### src/rtl/loader_pkg.sv
// Shared types and constants for the instruction-memory loader.
// Optional feature macro: LOADER_CHECKSUM_EN (adds the trailing checksum byte / CHK state).
package loader_pkg;

    localparam int unsigned BYTES_PER_WORD = 4;
    localparam int unsigned WORD_W         = 8 * BYTES_PER_WORD;
    localparam int unsigned LEN_W          = 16;
    localparam int unsigned ADDR_W         = 32;

    typedef enum logic [2:0] {
        IDLE,
        LEN_HI,
        LEN_LO,
        DATA,
`ifdef LOADER_CHECKSUM_EN
        CHK,
`endif
        DONE,
        ERR
    } loader_state_e;

    // Where the FSM goes once the payload is exhausted, and whether it still takes bytes there.
`ifdef LOADER_CHECKSUM_EN
    localparam loader_state_e POST_PAYLOAD       = CHK;
    localparam logic          POST_PAYLOAD_READY = 1'b1;
`else
    localparam loader_state_e POST_PAYLOAD       = DONE;
    localparam logic          POST_PAYLOAD_READY = 1'b0;
`endif

endpackage

### src/rtl/loader_word_asm.sv
// Big-endian word assembler: shifts in bytes, flags the byte that completes a word.
module loader_word_asm
    import loader_pkg::*;
(
    input  logic              clk,
    input  logic              rst_n,
    input  logic              clear,
    input  logic              shift_en,
    input  logic [7:0]        byte_in,
    output logic [WORD_W-1:0] word_c,
    output logic              word_done_c
);

    localparam int unsigned CNT_W = $clog2(BYTES_PER_WORD);

    logic [WORD_W-9:0] shreg;
    logic [CNT_W-1:0]  cnt;

    // Word as it would be with the current byte as its least significant byte.
    assign word_c      = {shreg, byte_in};
    assign word_done_c = shift_en && (cnt == CNT_W'(BYTES_PER_WORD - 1));

    // Shift register and byte-in-word counter; clear discards a partial word.
    always_ff @(posedge clk or negedge rst_n) begin
        if (!rst_n) begin
            shreg <= '0;
            cnt   <= '0;
        end else if (clear) begin
            shreg <= '0;
            cnt   <= '0;
        end else if (shift_en) begin
            shreg <= word_c[WORD_W-9:0];
            cnt   <= word_done_c ? '0 : cnt + CNT_W'(1);
        end
    end

endmodule

### src/rtl/instr_mem_loader.sv
// Instruction-memory loader: parses a length-prefixed byte stream, writes words to
// instruction memory and holds the processor in reset until the load completes.
// Optional feature macro: LOADER_CHECKSUM_EN (trailing XOR checksum byte).
module instr_mem_loader
    import loader_pkg::*;
#(
    parameter logic [31:0] ADDR_BASE = 32'h0000_0000,
    parameter int unsigned MAX_WORDS = 256
) (
    input  logic        clk,
    input  logic        rst_n,
    input  logic        start,
    input  logic        in_valid,
    input  logic [7:0]  in_byte,
    output logic        in_ready,
    output logic        mem_we,
    output logic [31:0] mem_addr,
    output logic [31:0] mem_wdata,
    output logic        cpu_rst_n,
    output logic        done,
    output logic        err
);

    loader_state_e     state;
    logic [LEN_W-1:0]  len;
    logic [LEN_W-1:0]  word_idx;
    logic [LEN_W-1:0]  len_full_c;
    logic              fire_c;
    logic              shift_c;
    logic              word_done_c;
    logic [WORD_W-1:0] word_c;

    assign fire_c     = in_valid && in_ready;
    assign shift_c    = fire_c && !start && (state == DATA);
    assign len_full_c = {len[LEN_W-1:8], in_byte};

    loader_word_asm u_word_asm (
        .clk         (clk),
        .rst_n       (rst_n),
        .clear       (start),
        .shift_en    (shift_c),
        .byte_in     (in_byte),
        .word_c      (word_c),
        .word_done_c (word_done_c)
    );

`ifdef LOADER_CHECKSUM_EN
    logic [7:0] csum;

    // Running XOR over the length and payload bytes of the current load.
    always_ff @(posedge clk or negedge rst_n) begin
        if (!rst_n) begin
            csum <= '0;
        end else if (start) begin
            csum <= '0;
        end else if (fire_c && (state == LEN_HI || state == LEN_LO || state == DATA)) begin
            csum <= csum ^ in_byte;
        end
    end
`endif

    // Load FSM with registered outputs; start from any state re-arms a fresh load.
    always_ff @(posedge clk or negedge rst_n) begin
        if (!rst_n) begin
            state     <= IDLE;
            in_ready  <= 1'b0;
            mem_we    <= 1'b0;
            mem_addr  <= ADDR_BASE;
            mem_wdata <= '0;
            cpu_rst_n <= 1'b0;
            done      <= 1'b0;
            err       <= 1'b0;
            len       <= '0;
            word_idx  <= '0;
        end else begin
            mem_we <= 1'b0;
            if (start) begin
                state     <= LEN_HI;
                in_ready  <= 1'b1;
                cpu_rst_n <= 1'b0;
                done      <= 1'b0;
                err       <= 1'b0;
                len       <= '0;
                word_idx  <= '0;
            end else begin
                case (state)
                    IDLE: begin
                        in_ready <= 1'b0;
                    end
                    LEN_HI: begin
                        if (fire_c) begin
                            len[LEN_W-1:8] <= in_byte;
                            state          <= LEN_LO;
                        end
                    end
                    LEN_LO: begin
                        if (fire_c) begin
                            len <= len_full_c;
                            if (32'(len_full_c) > 32'(MAX_WORDS)) begin
                                state    <= ERR;
                                in_ready <= 1'b0;
                            end else if (len_full_c == '0) begin
                                state    <= POST_PAYLOAD;
                                in_ready <= POST_PAYLOAD_READY;
                            end else begin
                                state <= DATA;
                            end
                        end
                    end
                    DATA: begin
                        if (word_done_c) begin
                            mem_we    <= 1'b1;
                            mem_addr  <= ADDR_BASE + 32'(word_idx) * 32'(BYTES_PER_WORD);
                            mem_wdata <= word_c;
                            word_idx  <= word_idx + LEN_W'(1);
                            if (word_idx == len - LEN_W'(1)) begin
                                state    <= POST_PAYLOAD;
                                in_ready <= POST_PAYLOAD_READY;
                            end
                        end
                    end
`ifdef LOADER_CHECKSUM_EN
                    CHK: begin
                        if (fire_c) begin
                            in_ready <= 1'b0;
                            state    <= (in_byte == csum) ? DONE : ERR;
                        end
                    end
`endif
                    DONE: begin
                        done      <= 1'b1;
                        cpu_rst_n <= 1'b1;
                    end
                    ERR: begin
                        err       <= 1'b1;
                        cpu_rst_n <= 1'b0;
                    end
                    default: begin
                        state    <= IDLE;
                        in_ready <= 1'b0;
                    end
                endcase
            end
        end
    end

endmodule

### config.mk
export PLATFORM = ihp-sg13g2
export DESIGN_NAME = instr_mem_loader
export DESIGN_NICKNAME = d
export VERILOG_FILES = /design/src/rtl/loader_pkg.sv /design/src/rtl/loader_word_asm.sv /design/src/rtl/instr_mem_loader.sv
export SDC_FILE = /design/constraint.sdc
export NUM_CORES = 1
export LEC_CHECK = 0
export BUFFER_PORTS_ARGS = -buffer_cell sg13g2_buf_2
export CORE_MARGIN = 20
export CORE_UTILIZATION = 60
export DETAILED_ROUTE_END_ITERATION = 7
export GPL_ROUTABILITY_DRIVEN = 1
export PLACE_DENSITY = 0.85
export SYNTH_ARGS = -nofsm -noshare
export SYNTH_HDL_FRONTEND = slang
export SYNTH_SLANG_ARGS = --single-unit
export TNS_END_PERCENT = 10
### constraint.sdc
create_clock -name clk -period 2.5 [get_ports clk]
set_input_delay 0.5 -clock clk [delete_from_list [all_inputs] [get_ports clk]]
set_output_delay 0.5 -clock clk [all_outputs]
set_load 0.05 [all_outputs]
### Yosys cells after proc, flatten, opt, wreduce, memory -nomap -nowiden

Cells that the tools add are included.

| storage, ports and cells | value |
|---|---|
| register bits after elaboration | 114 |
| input bits | 12 |
| output and inout port bits | 69 |
| logic and storage cells | 94 |

| operators by class | value |
|---|---|
| add/subtract/negate cells | 3 |
| $lt $le $gt $ge | 1 |
| equal/unequal tests | 15 |
| muxes and demuxes | 37 |
| bitwise operators | 1 |
| reductions and logical operators | 24 |

Operators with widths:

| kind | count |
|---|---|
| $mux 16 | 4 |
| $mux 24 | 2 |
| $mux 8 | 3 |
| $mux 3 | 7 |
| $add 16x1->16 const B | 1 |
| $eq 16x16->1 | 1 |
| $gt 16x9->1 const B | 1 |
| $logic_not 16->1 | 1 |
| $pmux 8 s2 | 1 |
| $reduce_bool 2->1 | 8 |
| $sub 16x1->16 const B | 1 |
| $mux 1 | 14 |
| $pmux 3 s4 | 1 |
| $reduce_and 5->1 | 2 |
| $eq 3x2->1 const B | 2 |
| $eq 3x3->1 const B | 2 |
| $mux 2 | 3 |
| $ne 3x2->1 const B | 2 |
| $ne 3x3->1 const B | 2 |
| $reduce_and 3->1 | 2 |
| $reduce_or 3->1 | 2 |
| $logic_and 1x1->1 | 4 |
| $ne 2x1->1 const B | 2 |
| $ne 4x4->1 const B | 1 |
| 11 further kinds | 12 |

### Longest topological paths before layout

Gate-level depths: netlist of run 1.

| depth | value |
|---|---|
| depth in word-level cells | 7 |
| gate-level depth with buffers | 11 |
| gate-level depth less buffers | 8 |

### Cells and area by module

A second synthesis of run 1 with hierarchy kept.

| unflattened totals | value |
|---|---|
| cells, all modules | 521 |
| area total of the unflattened synthesis | 10204.1 um2 |

Modules (own cells, without submodules):

| module | instances | cells each | area each (um2) | sequential area each (um2) |
|---|---|---|---|---|
| instr_mem_loader | 1 | 399 | 7780.1 | 4311.0 |
| loader_word_asm | 1 | 122 | 2424.0 | 1273.7 |

### Worst setup path before layout of run 1

No wires, ideal clock.

| timing path | value |
|---|---|
| kind | input to register |
| start | input port in_valid |
| end | register state[2] |
| library setup time | 0.117 ns |
| arrival time | 1.594 ns |
| data required time | 2.383 ns |
| path slack | 0.789 ns |
| stages | 9 |
| buffers on the path | 2 |
| cells stage by stage | nand3_1 > nor3_2 > buf_4 > nand3_1 > buf_4 > nor4_2 > nand4_1 > a221oi_1 > or2_1 |

| on the way | value |
|---|---|
| longest elaborated chain between the ends | 6 |

Ends and longest elaborated chain:

| element | RTL line | source |
|---|---|---|
| start, declared | instr_mem_loader.sv:13 | `input logic in_valid,` |
| $logic_and 1x1->1 (*) | instr_mem_loader.sv:33 | `assign fire_c = in_valid && in_ready;` |
| $logic_and 1x1->1 (2 in a row) | instr_mem_loader.sv:34 | `assign shift_c = fire_c && !start && (state == DATA);` |
| $logic_and 1x1->1 | loader_word_asm.sv:21 | `assign word_done_c = shift_en && (cnt == CNT_W'(BYTES_PER_WORD - 1));` |
| $ne 3x2->1 (no source line) | -- |  |
| $reduce_and 5->1 (no source line) (*) | -- |  |
| end signal, assigned | instr_mem_loader.sv:65 | `state <= IDLE;` |
| end signal, assigned | instr_mem_loader.sv:78 | `state <= LEN_HI;` |
| end signal, assigned | instr_mem_loader.sv:93 | `state <= LEN_LO;` |
| end, declared | instr_mem_loader.sv:24 | `loader_state_e state;` |

Every way passes the cells marked *; elsewhere a longest branch is shown, timed or not.
A chain may end at the register's enable or synchronous reset.

### Worst setup path in the final report of run 1

| timing path | value |
|---|---|
| start | register in_ready |
| end | register mem_wdata[8] |

| on the way | value |
|---|---|
| longest elaborated chain between the ends | 5 |

Ends and longest elaborated chain:

| element | RTL line | source |
|---|---|---|
| start, declared | instr_mem_loader.sv:15 | `output logic in_ready,` |
| start signal, assigned | instr_mem_loader.sv:66 | `in_ready <= 1'b0;` |
| start signal, assigned | instr_mem_loader.sv:79 | `in_ready <= 1'b1;` |
| start signal, assigned | instr_mem_loader.sv:88 | `in_ready <= 1'b0;` |
| $logic_and 1x1->1 | instr_mem_loader.sv:33 |  |
| $logic_and 1x1->1 (2 in a row) | instr_mem_loader.sv:34 |  |
| $logic_and 1x1->1 | loader_word_asm.sv:21 |  |
| $reduce_and 3->1 (no source line) | -- |  |
| end signal, assigned | instr_mem_loader.sv:114 | `mem_wdata <= word_c;` |
| end, declared | instr_mem_loader.sv:18 | `output logic [31:0] mem_wdata,` |

No other way between the ends.

==> flow_metrics.tcl, run 1 <==
set metrics [dict create \
    status "finished with violations" \
    violations "fanout limit" \
    path_max_fanout 8 \
    power.density_nw_per_um2 385.0 \
    cpMostUsedCell "buf_1" \
    worstSkewPairLatency_ps 430 \
    min_period_ps 1786 \
    initial_utilization_pct 61.80 \
    synthFlopType "dfrbpq_1" \
    portBuffers 64 \
    fin_nets 664 \
    yosysSeqAreaShare_pct 56.74 \
    vias 4129 \
    critical_path_required_ps 2810 \
    cts_buffers 49 \
    crit_arrival_ps 2090 \
    routabilityCongestion 0.5562 \
    clk_pin_slew_worst_paths_ps 40 \
    drtIter0Drc 254 \
    seq_area_um2 5585 \
    netlist_area_um2 9843 \
    fin_crit_sh_pct 71.45 \
    setup_violations 0 \
    max-cap-violations 0 \
    place_ws_ps 413.4 \
    yosys_warnings 1 \
    holdBufCountCts 0 \
    wl_mm 17.66 \
    final_cells 664 \
    finalClockSkew_ps 8.616 \
    cp_top_family "buffers and inverters" \
    min_path_type "register to register" \
    clk_path_buf_depth 3 \
    drive_gt1_share_pct 18.07 \
    num_antenna_cells 0 \
    cts_tree "done" \
    ys_types 33 \
    fp.dieH_um 168.1 \
    grt_pass1_wl_mm 28.04 \
    tightest_slew_ps 338.2 \
    antenna_found_initial 0 \
    overflow 0 \
    path_buf_inv 3 \
    critPathCaptureType "register" \
    dieWidth_um 168.1 \
    cts-root-buf "buf_4" \
    placed_cells 601 \
    wire_per_inst_um 26.60 \
    synth_seq_cells 114 \
    peakVddDrop_uv 8190 \
    drc_errors 0 \
    max_freq_mhz 559.8 \
    fin_hold_ws_ps 283.1 \
    cpPeakStageDelay_ps 260 \
    hpwl_mm 12.97 \
    htree_levels 5 \
    syn_inst 530 \
    num_rows 33 \
    ctsResizeCount 0 \
    drtAntennaViolNets 0 \
    cts_sinks 114 \
    postLayoutCoreUtil_pct 71.43 \
    leakage_uw 0.3627 \
    fin_ws_ps 713.7 \
    ios 81 \
    nWellTaps 0 \
    syn2layout_area_growth_pct 15.58 \
    postSynthAreaPerCell_um2 18.57 \
    critPathKind "register to register" \
    relSlewSlack_pct 86.51 \
    hold_violations 0 \
    rsz0062_at_grt "no" \
    first_pass_iters 4 \
    postCtsSetupBuffers 0 \
    grt_max_degree 17 \
    vias_per_cell 6.218 \
    final_common_cell "dfrbpq_1" \
    grt_pass1_vias 4193 \
    tns_ps 0 \
    slew_violations 0 \
    cp.depth 7 \
    drv_fanout 1 \
    fillCellCount 665 \
    grt_use_total_pct 8.656 \
    reg2regPathDepth 7 \
    critPathSlowestCell "nand3_1" \
    worstPathCellList "nand3_1, nor3_2, nand3_1, buf_1, buf_1, buf_1, mux2_1" \
    dieArea_um2 28250 \
    core_um2 15930 \
    start_kind "register" \
    multi_input_area_um2 3772 \
    layout_common_cells "114 x dfrbpq_1, 76 x nand2_1, 65 x buf_2" \
    hold_depth 2 \
]
==> routing by layer <==
| metal | global-route usage, % | vias up | wire (µm) |
|---|---|---|---|
| Metal5 | 0 | - | 0 |
| Metal4 | 0.1455 | 0 | 325 |
| Metal3 | 13.74 | 75 | 7947 |
| Metal2 | 21.69 | 1959 | 9389 |
| Metal1 | - | 2095 | - |
==> flip-flops by register name, indices dropped and copies added (netlist names) <==
name,flops
mem_we,1
word_idx,16
done,1
mem_wdata,32
len,16
mem_addr,16
state,3
cpu_rst_n,1
u_word_asm.cnt,2
err,1
in_ready,1
u_word_asm.shreg,24
==> area by class of cell <==
class                           count  share of cell area, %
Tie cell                           16                  1.021
Multi-Input combinational cell    351                  33.16
Inverter                           10                 0.4785
Clock buffer                       49                  7.528
Clock inverter                     14                 0.6699
Timing Repair Buffer              110                  8.054
Sequential cell                   114                  49.09
==> worst paths after layout <==
| kind | slack (ps) | start | endpoint |
|---|---|---|---|
| max | 710 | in_ready$_DFFE_PN0P_ | mem_wdata[8]$_DFFE_PN0P_ |
| min | 280 | mem_addr[10]$_DFFE_PN0P_ | mem_addr[10]$_DFFE_PN0P_ |
| max reg2reg | 710 | in_ready$_DFFE_PN0P_ | mem_wdata[8]$_DFFE_PN0P_ |
| min reg2reg | 280 | mem_addr[10]$_DFFE_PN0P_ | mem_addr[10]$_DFFE_PN0P_ |
| max in group asynchronous | 1500 | rst_n | len[11]$_DFFE_PN0P_ |
| min in group asynchronous | 480 | rst_n | mem_wdata[20]$_DFFE_PN0P_ |
==> worst reg2reg max path: stages (launching register included) <==
cell and delay (ps):
dfrbpq_1 220, nand3_1 180, nor3_2 170, nand3_1 260, buf_1 220, buf_1 220, buf_1 220, mux2_1 170
==> through the flow <==
stage,power [µW],area [µm²]
global route,4523,11380
finish,4379,11380
floorplan,2791,9952
CTS,4386,11380
global placement,2855,10440
detailed placement,2867,10440
==> cells by family (layout without fill, tap and decap cells) <==
logic type	Yosys count	in the layout	synth area share, %
AND/OR/NAND/NOR	203	203	18.03
AO/OA/AOI/OAI	69	69	6.746
multiplexers	46	46	8.682
XOR/XNOR	33	33	4.866
buffers and inverters	64	183	4.866
other	1	16	0.07373
flip-flops	114	114	56.74
==> where the power goes <==
group | internal [µW] | switching (µW) | total (µW)
registers | 2520 | 37.1 | 2560
logic | 108 | 183 | 291
clock network | 965 | 565 | 1530
total | 3590 | 785 | 4380
==> Yosys cell counts (6+ instances only) <==
cell type / instances / area share, %
a21oi_1: 22 / 2.0
and2_1: 6 / 0.55
buf_1: 45 / 3.3
buf_2: 6 / 0.55
dfrbpq_1: 114 / 57
inv_1: 10 / 0.55
mux2_1: 45 / 8.3
nand2_1: 76 / 5.6
nand2b_1: 31 / 2.9
nand3_1: 9 / 0.83
nor2_1: 32 / 2.4
nor3_1: 9 / 0.83
nor4_1: 7 / 0.77
o21ai_1: 38 / 3.5
or2_1: 6 / 0.55
xnor2_1: 17 / 2.5
xor2_1: 16 / 2.4
(Power assumes the default switching activity.)
==> run 2, diff against run 1 <==
CORE_UTILIZATION = 57   (was 60)
PLACE_DENSITY = 0.82   (was 0.85)
clock period = 1.65 ns   (was 2.5 ns; I/O delays follow)
==> flow_metrics.tcl, run 2 (synthesized netlist as in run 1, its figures left out) <==
set metrics [dict create \
    cpPeakStageDelay_ps 250 \
    hpwl_mm 13.30 \
    initial_utilization_pct 58.45 \
    peakVddDrop_uv 11890 \
    critPathSlowestCell "or4_1" \
    final_common_cell "dfrbpq_1" \
    gr-usage-metal3_pct 13.41 \
    cts_sinks 114 \
    portBuffers 64 \
    layout_common_cells "112 x dfrbpq_1, 76 x nand2_1, 70 x buf_2" \
    vias_per_cell 5.969 \
    critPathKind "register to register" \
    final_cells 686 \
    fp.dieH_um 171.4 \
    grt_use_total_pct 8.401 \
    dieArea_um2 29380 \
    grt_pass1_wl_mm 28.10 \
    critical_path_required_ps 1950 \
    antenna_found_initial 0 \
    wire_per_inst_um 25.83 \
    drc_errors 0 \
    max-cap-violations 0 \
    drive_gt1_share_pct 18.66 \
    fillCellCount 795 \
    nWellTaps 0 \
    fin_nets 686 \
    num_antenna_cells 0 \
    fin_crit_sh_pct 92.77 \
    place_ws_ps -68.39 \
    routabilityCongestion 0.5427 \
    wl_mm 17.72 \
    min_period_ps 1531 \
    reg.largest.list "mem_wdata: 32 flops, u_word_asm.shreg: 24 flops" \
    status "finished with violations" \
    syn2layout_area_growth_pct 17.49 \
    tightest_slew_ps 273.4 \
    grt_use_metal4_pct 0 \
    core_um2 16840 \
    num_rows 34 \
    critPathCaptureType "register" \
    dieWidth_um 171.4 \
    cts_tree "done" \
    start_kind "register" \
    rsz0062_at_grt "no" \
    violations "fanout limit" \
    placed_cells 622 \
    use_metal2_pct 21.07 \
    fin_ws_ps 119.3 \
    min_path_type "primary input to register" \
    power.density_nw_per_um2 575.1 \
    cts-root-buf "buf_4" \
    finalClockSkew_ps 11.73 \
    max_freq_mhz 653.3 \
    slew_violations 0 \
    setup_violations 0 \
    hold_violations 0 \
    relSlewSlack_pct 89.10 \
    first_pass_iters 4 \
    drtAntennaViolNets 0 \
    fin_hold_ws_ps 60.90 \
    overflow 0 \
    grt_max_degree 17 \
    crit_arrival_ps 1830 \
    cts_buffers 49 \
    htree_levels 5 \
    worstSkewPairLatency_ps 430 \
    clk_path_buf_depth 3 \
    top_register "mem_wdata" \
    grt_pass1_vias 4258 \
    largest_register_ffs 32 \
    clk_pin_slew_worst_paths_ps 30 \
    leakage_uw 0.3995 \
    path_max_fanout 4 \
    ios 81 \
    grt_busiest_layer "Metal2" \
    worstPathCellList "buf_1, or4_1, nor4_1, xnor2_1, nor2_1, nand4_1, a221oi_1, buf_2, o21ai_1" \
    drtIter0Drc 213 \
    vias 4095 \
    tns_ps 0 \
    drv_fanout 1 \
]
-- run 2: cell types whose count changed in the layout (fill, tap and decap cells not counted) --
cell	before	now
buf_1	45	61
buf_2	65	70
dfrbpq_1	114	112
dfrbpq_2	0	2
buf_8	16	17
-- run 2: area by class of cell --
class                      instances  area, µm²  area share (%)
multi-input combinational        351       3772           32.62
tie                               16      116.1           1.004
sequential                       114       5588           48.32
clock buffer                      49      856.4           7.405
timing repair buffer             132       1101           9.523
inverter                          10      54.43          0.4707
clock inverter                    14      76.20          0.6589
-- run 2: path summary, 6_finish.rpt --
path	from	endpoint	slack, ps	depth (start not counted)
setup / recovery	len[2]$_DFFE_PN0P_	state[1]$_DFFE_PN0P_	120	9
hold / removal	start	cpu_rst_n$_DFFE_PN0P_	60	2
setup reg to reg	len[2]$_DFFE_PN0P_	state[1]$_DFFE_PN0P_	120	9
hold reg to reg	err$_DFFE_PN0P_	err$_DFFE_PN0P_	280	2
max in group asynchronous	rst_n	len[5]$_DFFE_PN0P_	990	3
min in group asynchronous	rst_n	mem_addr[14]$_DFFE_PN0P_	290	2
-- run 2: what timing repair did --
item                       4_1_cts  5_1_grt
gates resized for setup          0        4
setup endpoints to repair        0       19
hold buffers                     0        0
setup buffers                    0        1
-- run 2: power breakdown --
part	switching, µW	internal (µW)	total, µW
clock network	857	1460	2320
registers	52.2	3820	3870
logic	285	173	458
-- run 2: per-stage QoR --
step                utilization (%)  area [µm²]  power [µW]
finish                        68.67       11570        6652
global route                  68.67       11570        6860
CTS                           68.57       11550        6656
detailed placement            63.04       10620        4360
global placement              63.04       10620        4342
floorplan                         -        9952        4229
-- run 2: worst max-delay path: cells and delay by family, from the launching register on --
| family | cells | cell delay [ps] |
|---|---|---|
| simple gates | 4 | 650 |
| buf+inv | 2 | 250 |
| compound gates | 2 | 220 |
| flops | 1 | 180 |
| xor+xnor | 1 | 100 |
-- run 2: routing by layer --
metal	vias to the layer above	share of wire [%]	wire length (µm)
Metal1	2140	-	-
Metal2	1889	53	9450
Metal3	66	45	7892
Metal4	0	2.1	373
Metal5	-	0	0
==> run 3, diff against run 2 <==
CTS_CLUSTER_SIZE = 7   (was default)
RECOVER_POWER = 25   (was default)
==> flow_metrics.tcl, run 3 (synthesized netlist as in run 1, its figures left out) <==
set metrics [dict create \
    status "finished with violations" \
    violations "fanout limit" \
    syn2layout_area_growth_pct 17.46 \
    grt_max_degree 17 \
    dieWidth_um 171.4 \
    critical_path_required_ps 1950 \
    slew_violations 0 \
    clk_pin_slew_worst_paths_ps 30 \
    critPathCaptureType "register" \
    routabilityCongestion 0.5427 \
    hold_violations 0 \
    critPathSlowestCell "nor4_2" \
    largest_register_ffs 32 \
    drive_gt1_share_pct 18.37 \
    max-cap-violations 0 \
    wl_mm 17.71 \
    setup_violations 0 \
    initial_utilization_pct 58.45 \
    path_max_fanout 4 \
    seq_area_um2 5588 \
    wl_metal3_mm 7.883 \
    peakVddDrop_uv 11880 \
    holdBufCountCts 0 \
    final_common_cell "dfrbpq_1" \
    fillCellCount 795 \
    dieArea_um2 29380 \
    critPathKind "register to register" \
    ios 81 \
    hpwl_mm 13.30 \
    start_kind "register" \
    drtIter0Drc 193 \
    wl_metal2_mm 9.448 \
    hold_depth 2 \
    vias 4095 \
    placed_area_um2 10620 \
    min_period_ps 1534 \
    grt_pass1_wl_mm 28.10 \
    relSlewSlack_pct 89.10 \
    cts-root-buf "buf_4" \
    power.density_nw_per_um2 575.2 \
    layout_common_cells "112 x dfrbpq_1, 76 x nand2_1, 68 x buf_2" \
    cts_sinks 114 \
    cts_buffers 49 \
    multi_input_area_um2 3772 \
    clk_path_buf_depth 3 \
    cpMostUsedCell "nor4_2" \
    nWellTaps 0 \
    min_path_type "primary input to register" \
    drc_errors 0 \
    drtAntennaViolNets 0 \
    vias_per_cell 5.969 \
    grt_use_total_pct 8.401 \
    overflow 0 \
    dr_wl_metal4_um 378 \
    fp.dieH_um 171.4 \
    rsz0062_at_grt "no" \
    portBuffers 64 \
    crit_arrival_ps 1830 \
    worstPathCellList "nor4_2, nand2_1, xnor2_1, nor4_2, nand4_1, a221oi_1, buf_2, o21ai_1" \
    cpPeakStageDelay_ps 270 \
    leakage_uw 0.3994 \
    core_um2 16840 \
    tightest_slew_ps 273.4 \
    reg.largest.list "mem_wdata: 32 flops, u_word_asm.shreg: 24 flops" \
    top_register "mem_wdata" \
    max_freq_mhz 652.1 \
    grt_pass1_vias 4258 \
    reg2regPathDepth 8 \
    wire_per_inst_um 25.82 \
    cts_tree "done" \
    fin_crit_sh_pct 92.94 \
    num_rows 34 \
    fin_area_um2 11560 \
    postLayoutCoreUtil_pct 68.65 \
    drv_fanout 1 \
    worstSkewPairLatency_ps 430 \
    finalPower_uw 6650 \
    num_antenna_cells 0 \
    htree_levels 5 \
    fin_nets 686 \
    antenna_found_initial 0 \
    finalClockSkew_ps 11.41 \
    first_pass_iters 4 \
    rrSetupSlack_ps 120 \
]
[run 3: layer usage]
metal   up-vias  global-route usage (%)  part of all wire (%)
Metal4        0                       0                   2.1
Metal5        -                       0                     0
Metal1     2138                       -                     -
Metal3       68                   13.41                    45
Metal2     1889                   21.07                    53
[run 3: worst paths after layout]
path                                       endpoint                from
max reg2reg                    state[1]$_DFFE_PN0P_  len[1]$_DFFE_PN0P_
min reg2reg                         err$_DFFE_PN0P_     err$_DFFE_PN0P_
max                            state[1]$_DFFE_PN0P_  len[1]$_DFFE_PN0P_
min in group asynchronous   mem_addr[7]$_DFFE_PN0P_               rst_n
min                           cpu_rst_n$_DFFE_PN0P_               start
max in group asynchronous  word_idx[12]$_DFFE_PN0P_               rst_n
[run 3: layout make-up]
class / count / share of cell area (%)
multi-input combinational: 351 / 32.63
timing repair buffer: 132 / 9.495
clock buffer: 49 / 7.407
clock inverter: 14 / 0.6591
inverter: 10 / 0.4708
tie: 16 / 1.004
sequential: 114 / 48.34
[run 3: through the flow]
stage                     hold slack [ps]  worst slack (ps)  instances  setup TNS (ps)
after global placement              274.1            -18.32        622          -61.28
after CTS                           49.32             61.81        685               0
final                               63.60             116.4        686               0
after detailed placement            276.2            -68.39        622          -688.9
after floorplan                     271.9             36.68        545               0
after global routing                31.57             3.281        686               0
[run 3: timing repair]
item                                    in CTS  in global routing
gates resized for setup                      0                  4
setup buffers                                0                  1
endpoints found under the setup margin       0                 19
[run 3: critical path, delay by kind of cell (launching register included)]
family / cells / cell delay (ps)
compound gates: 2 / 220
xor+xnor: 1 / 130
buf+inv: 1 / 150
flops: 1 / 190
simple gates: 4 / 720
[run 3: where the power goes]
| part | internal (µW) | switching, µW |
|---|---|---|
| clock network | 1460 | 856 |
| logic | 173 | 286 |
| registers | 3820 | 52.1 |
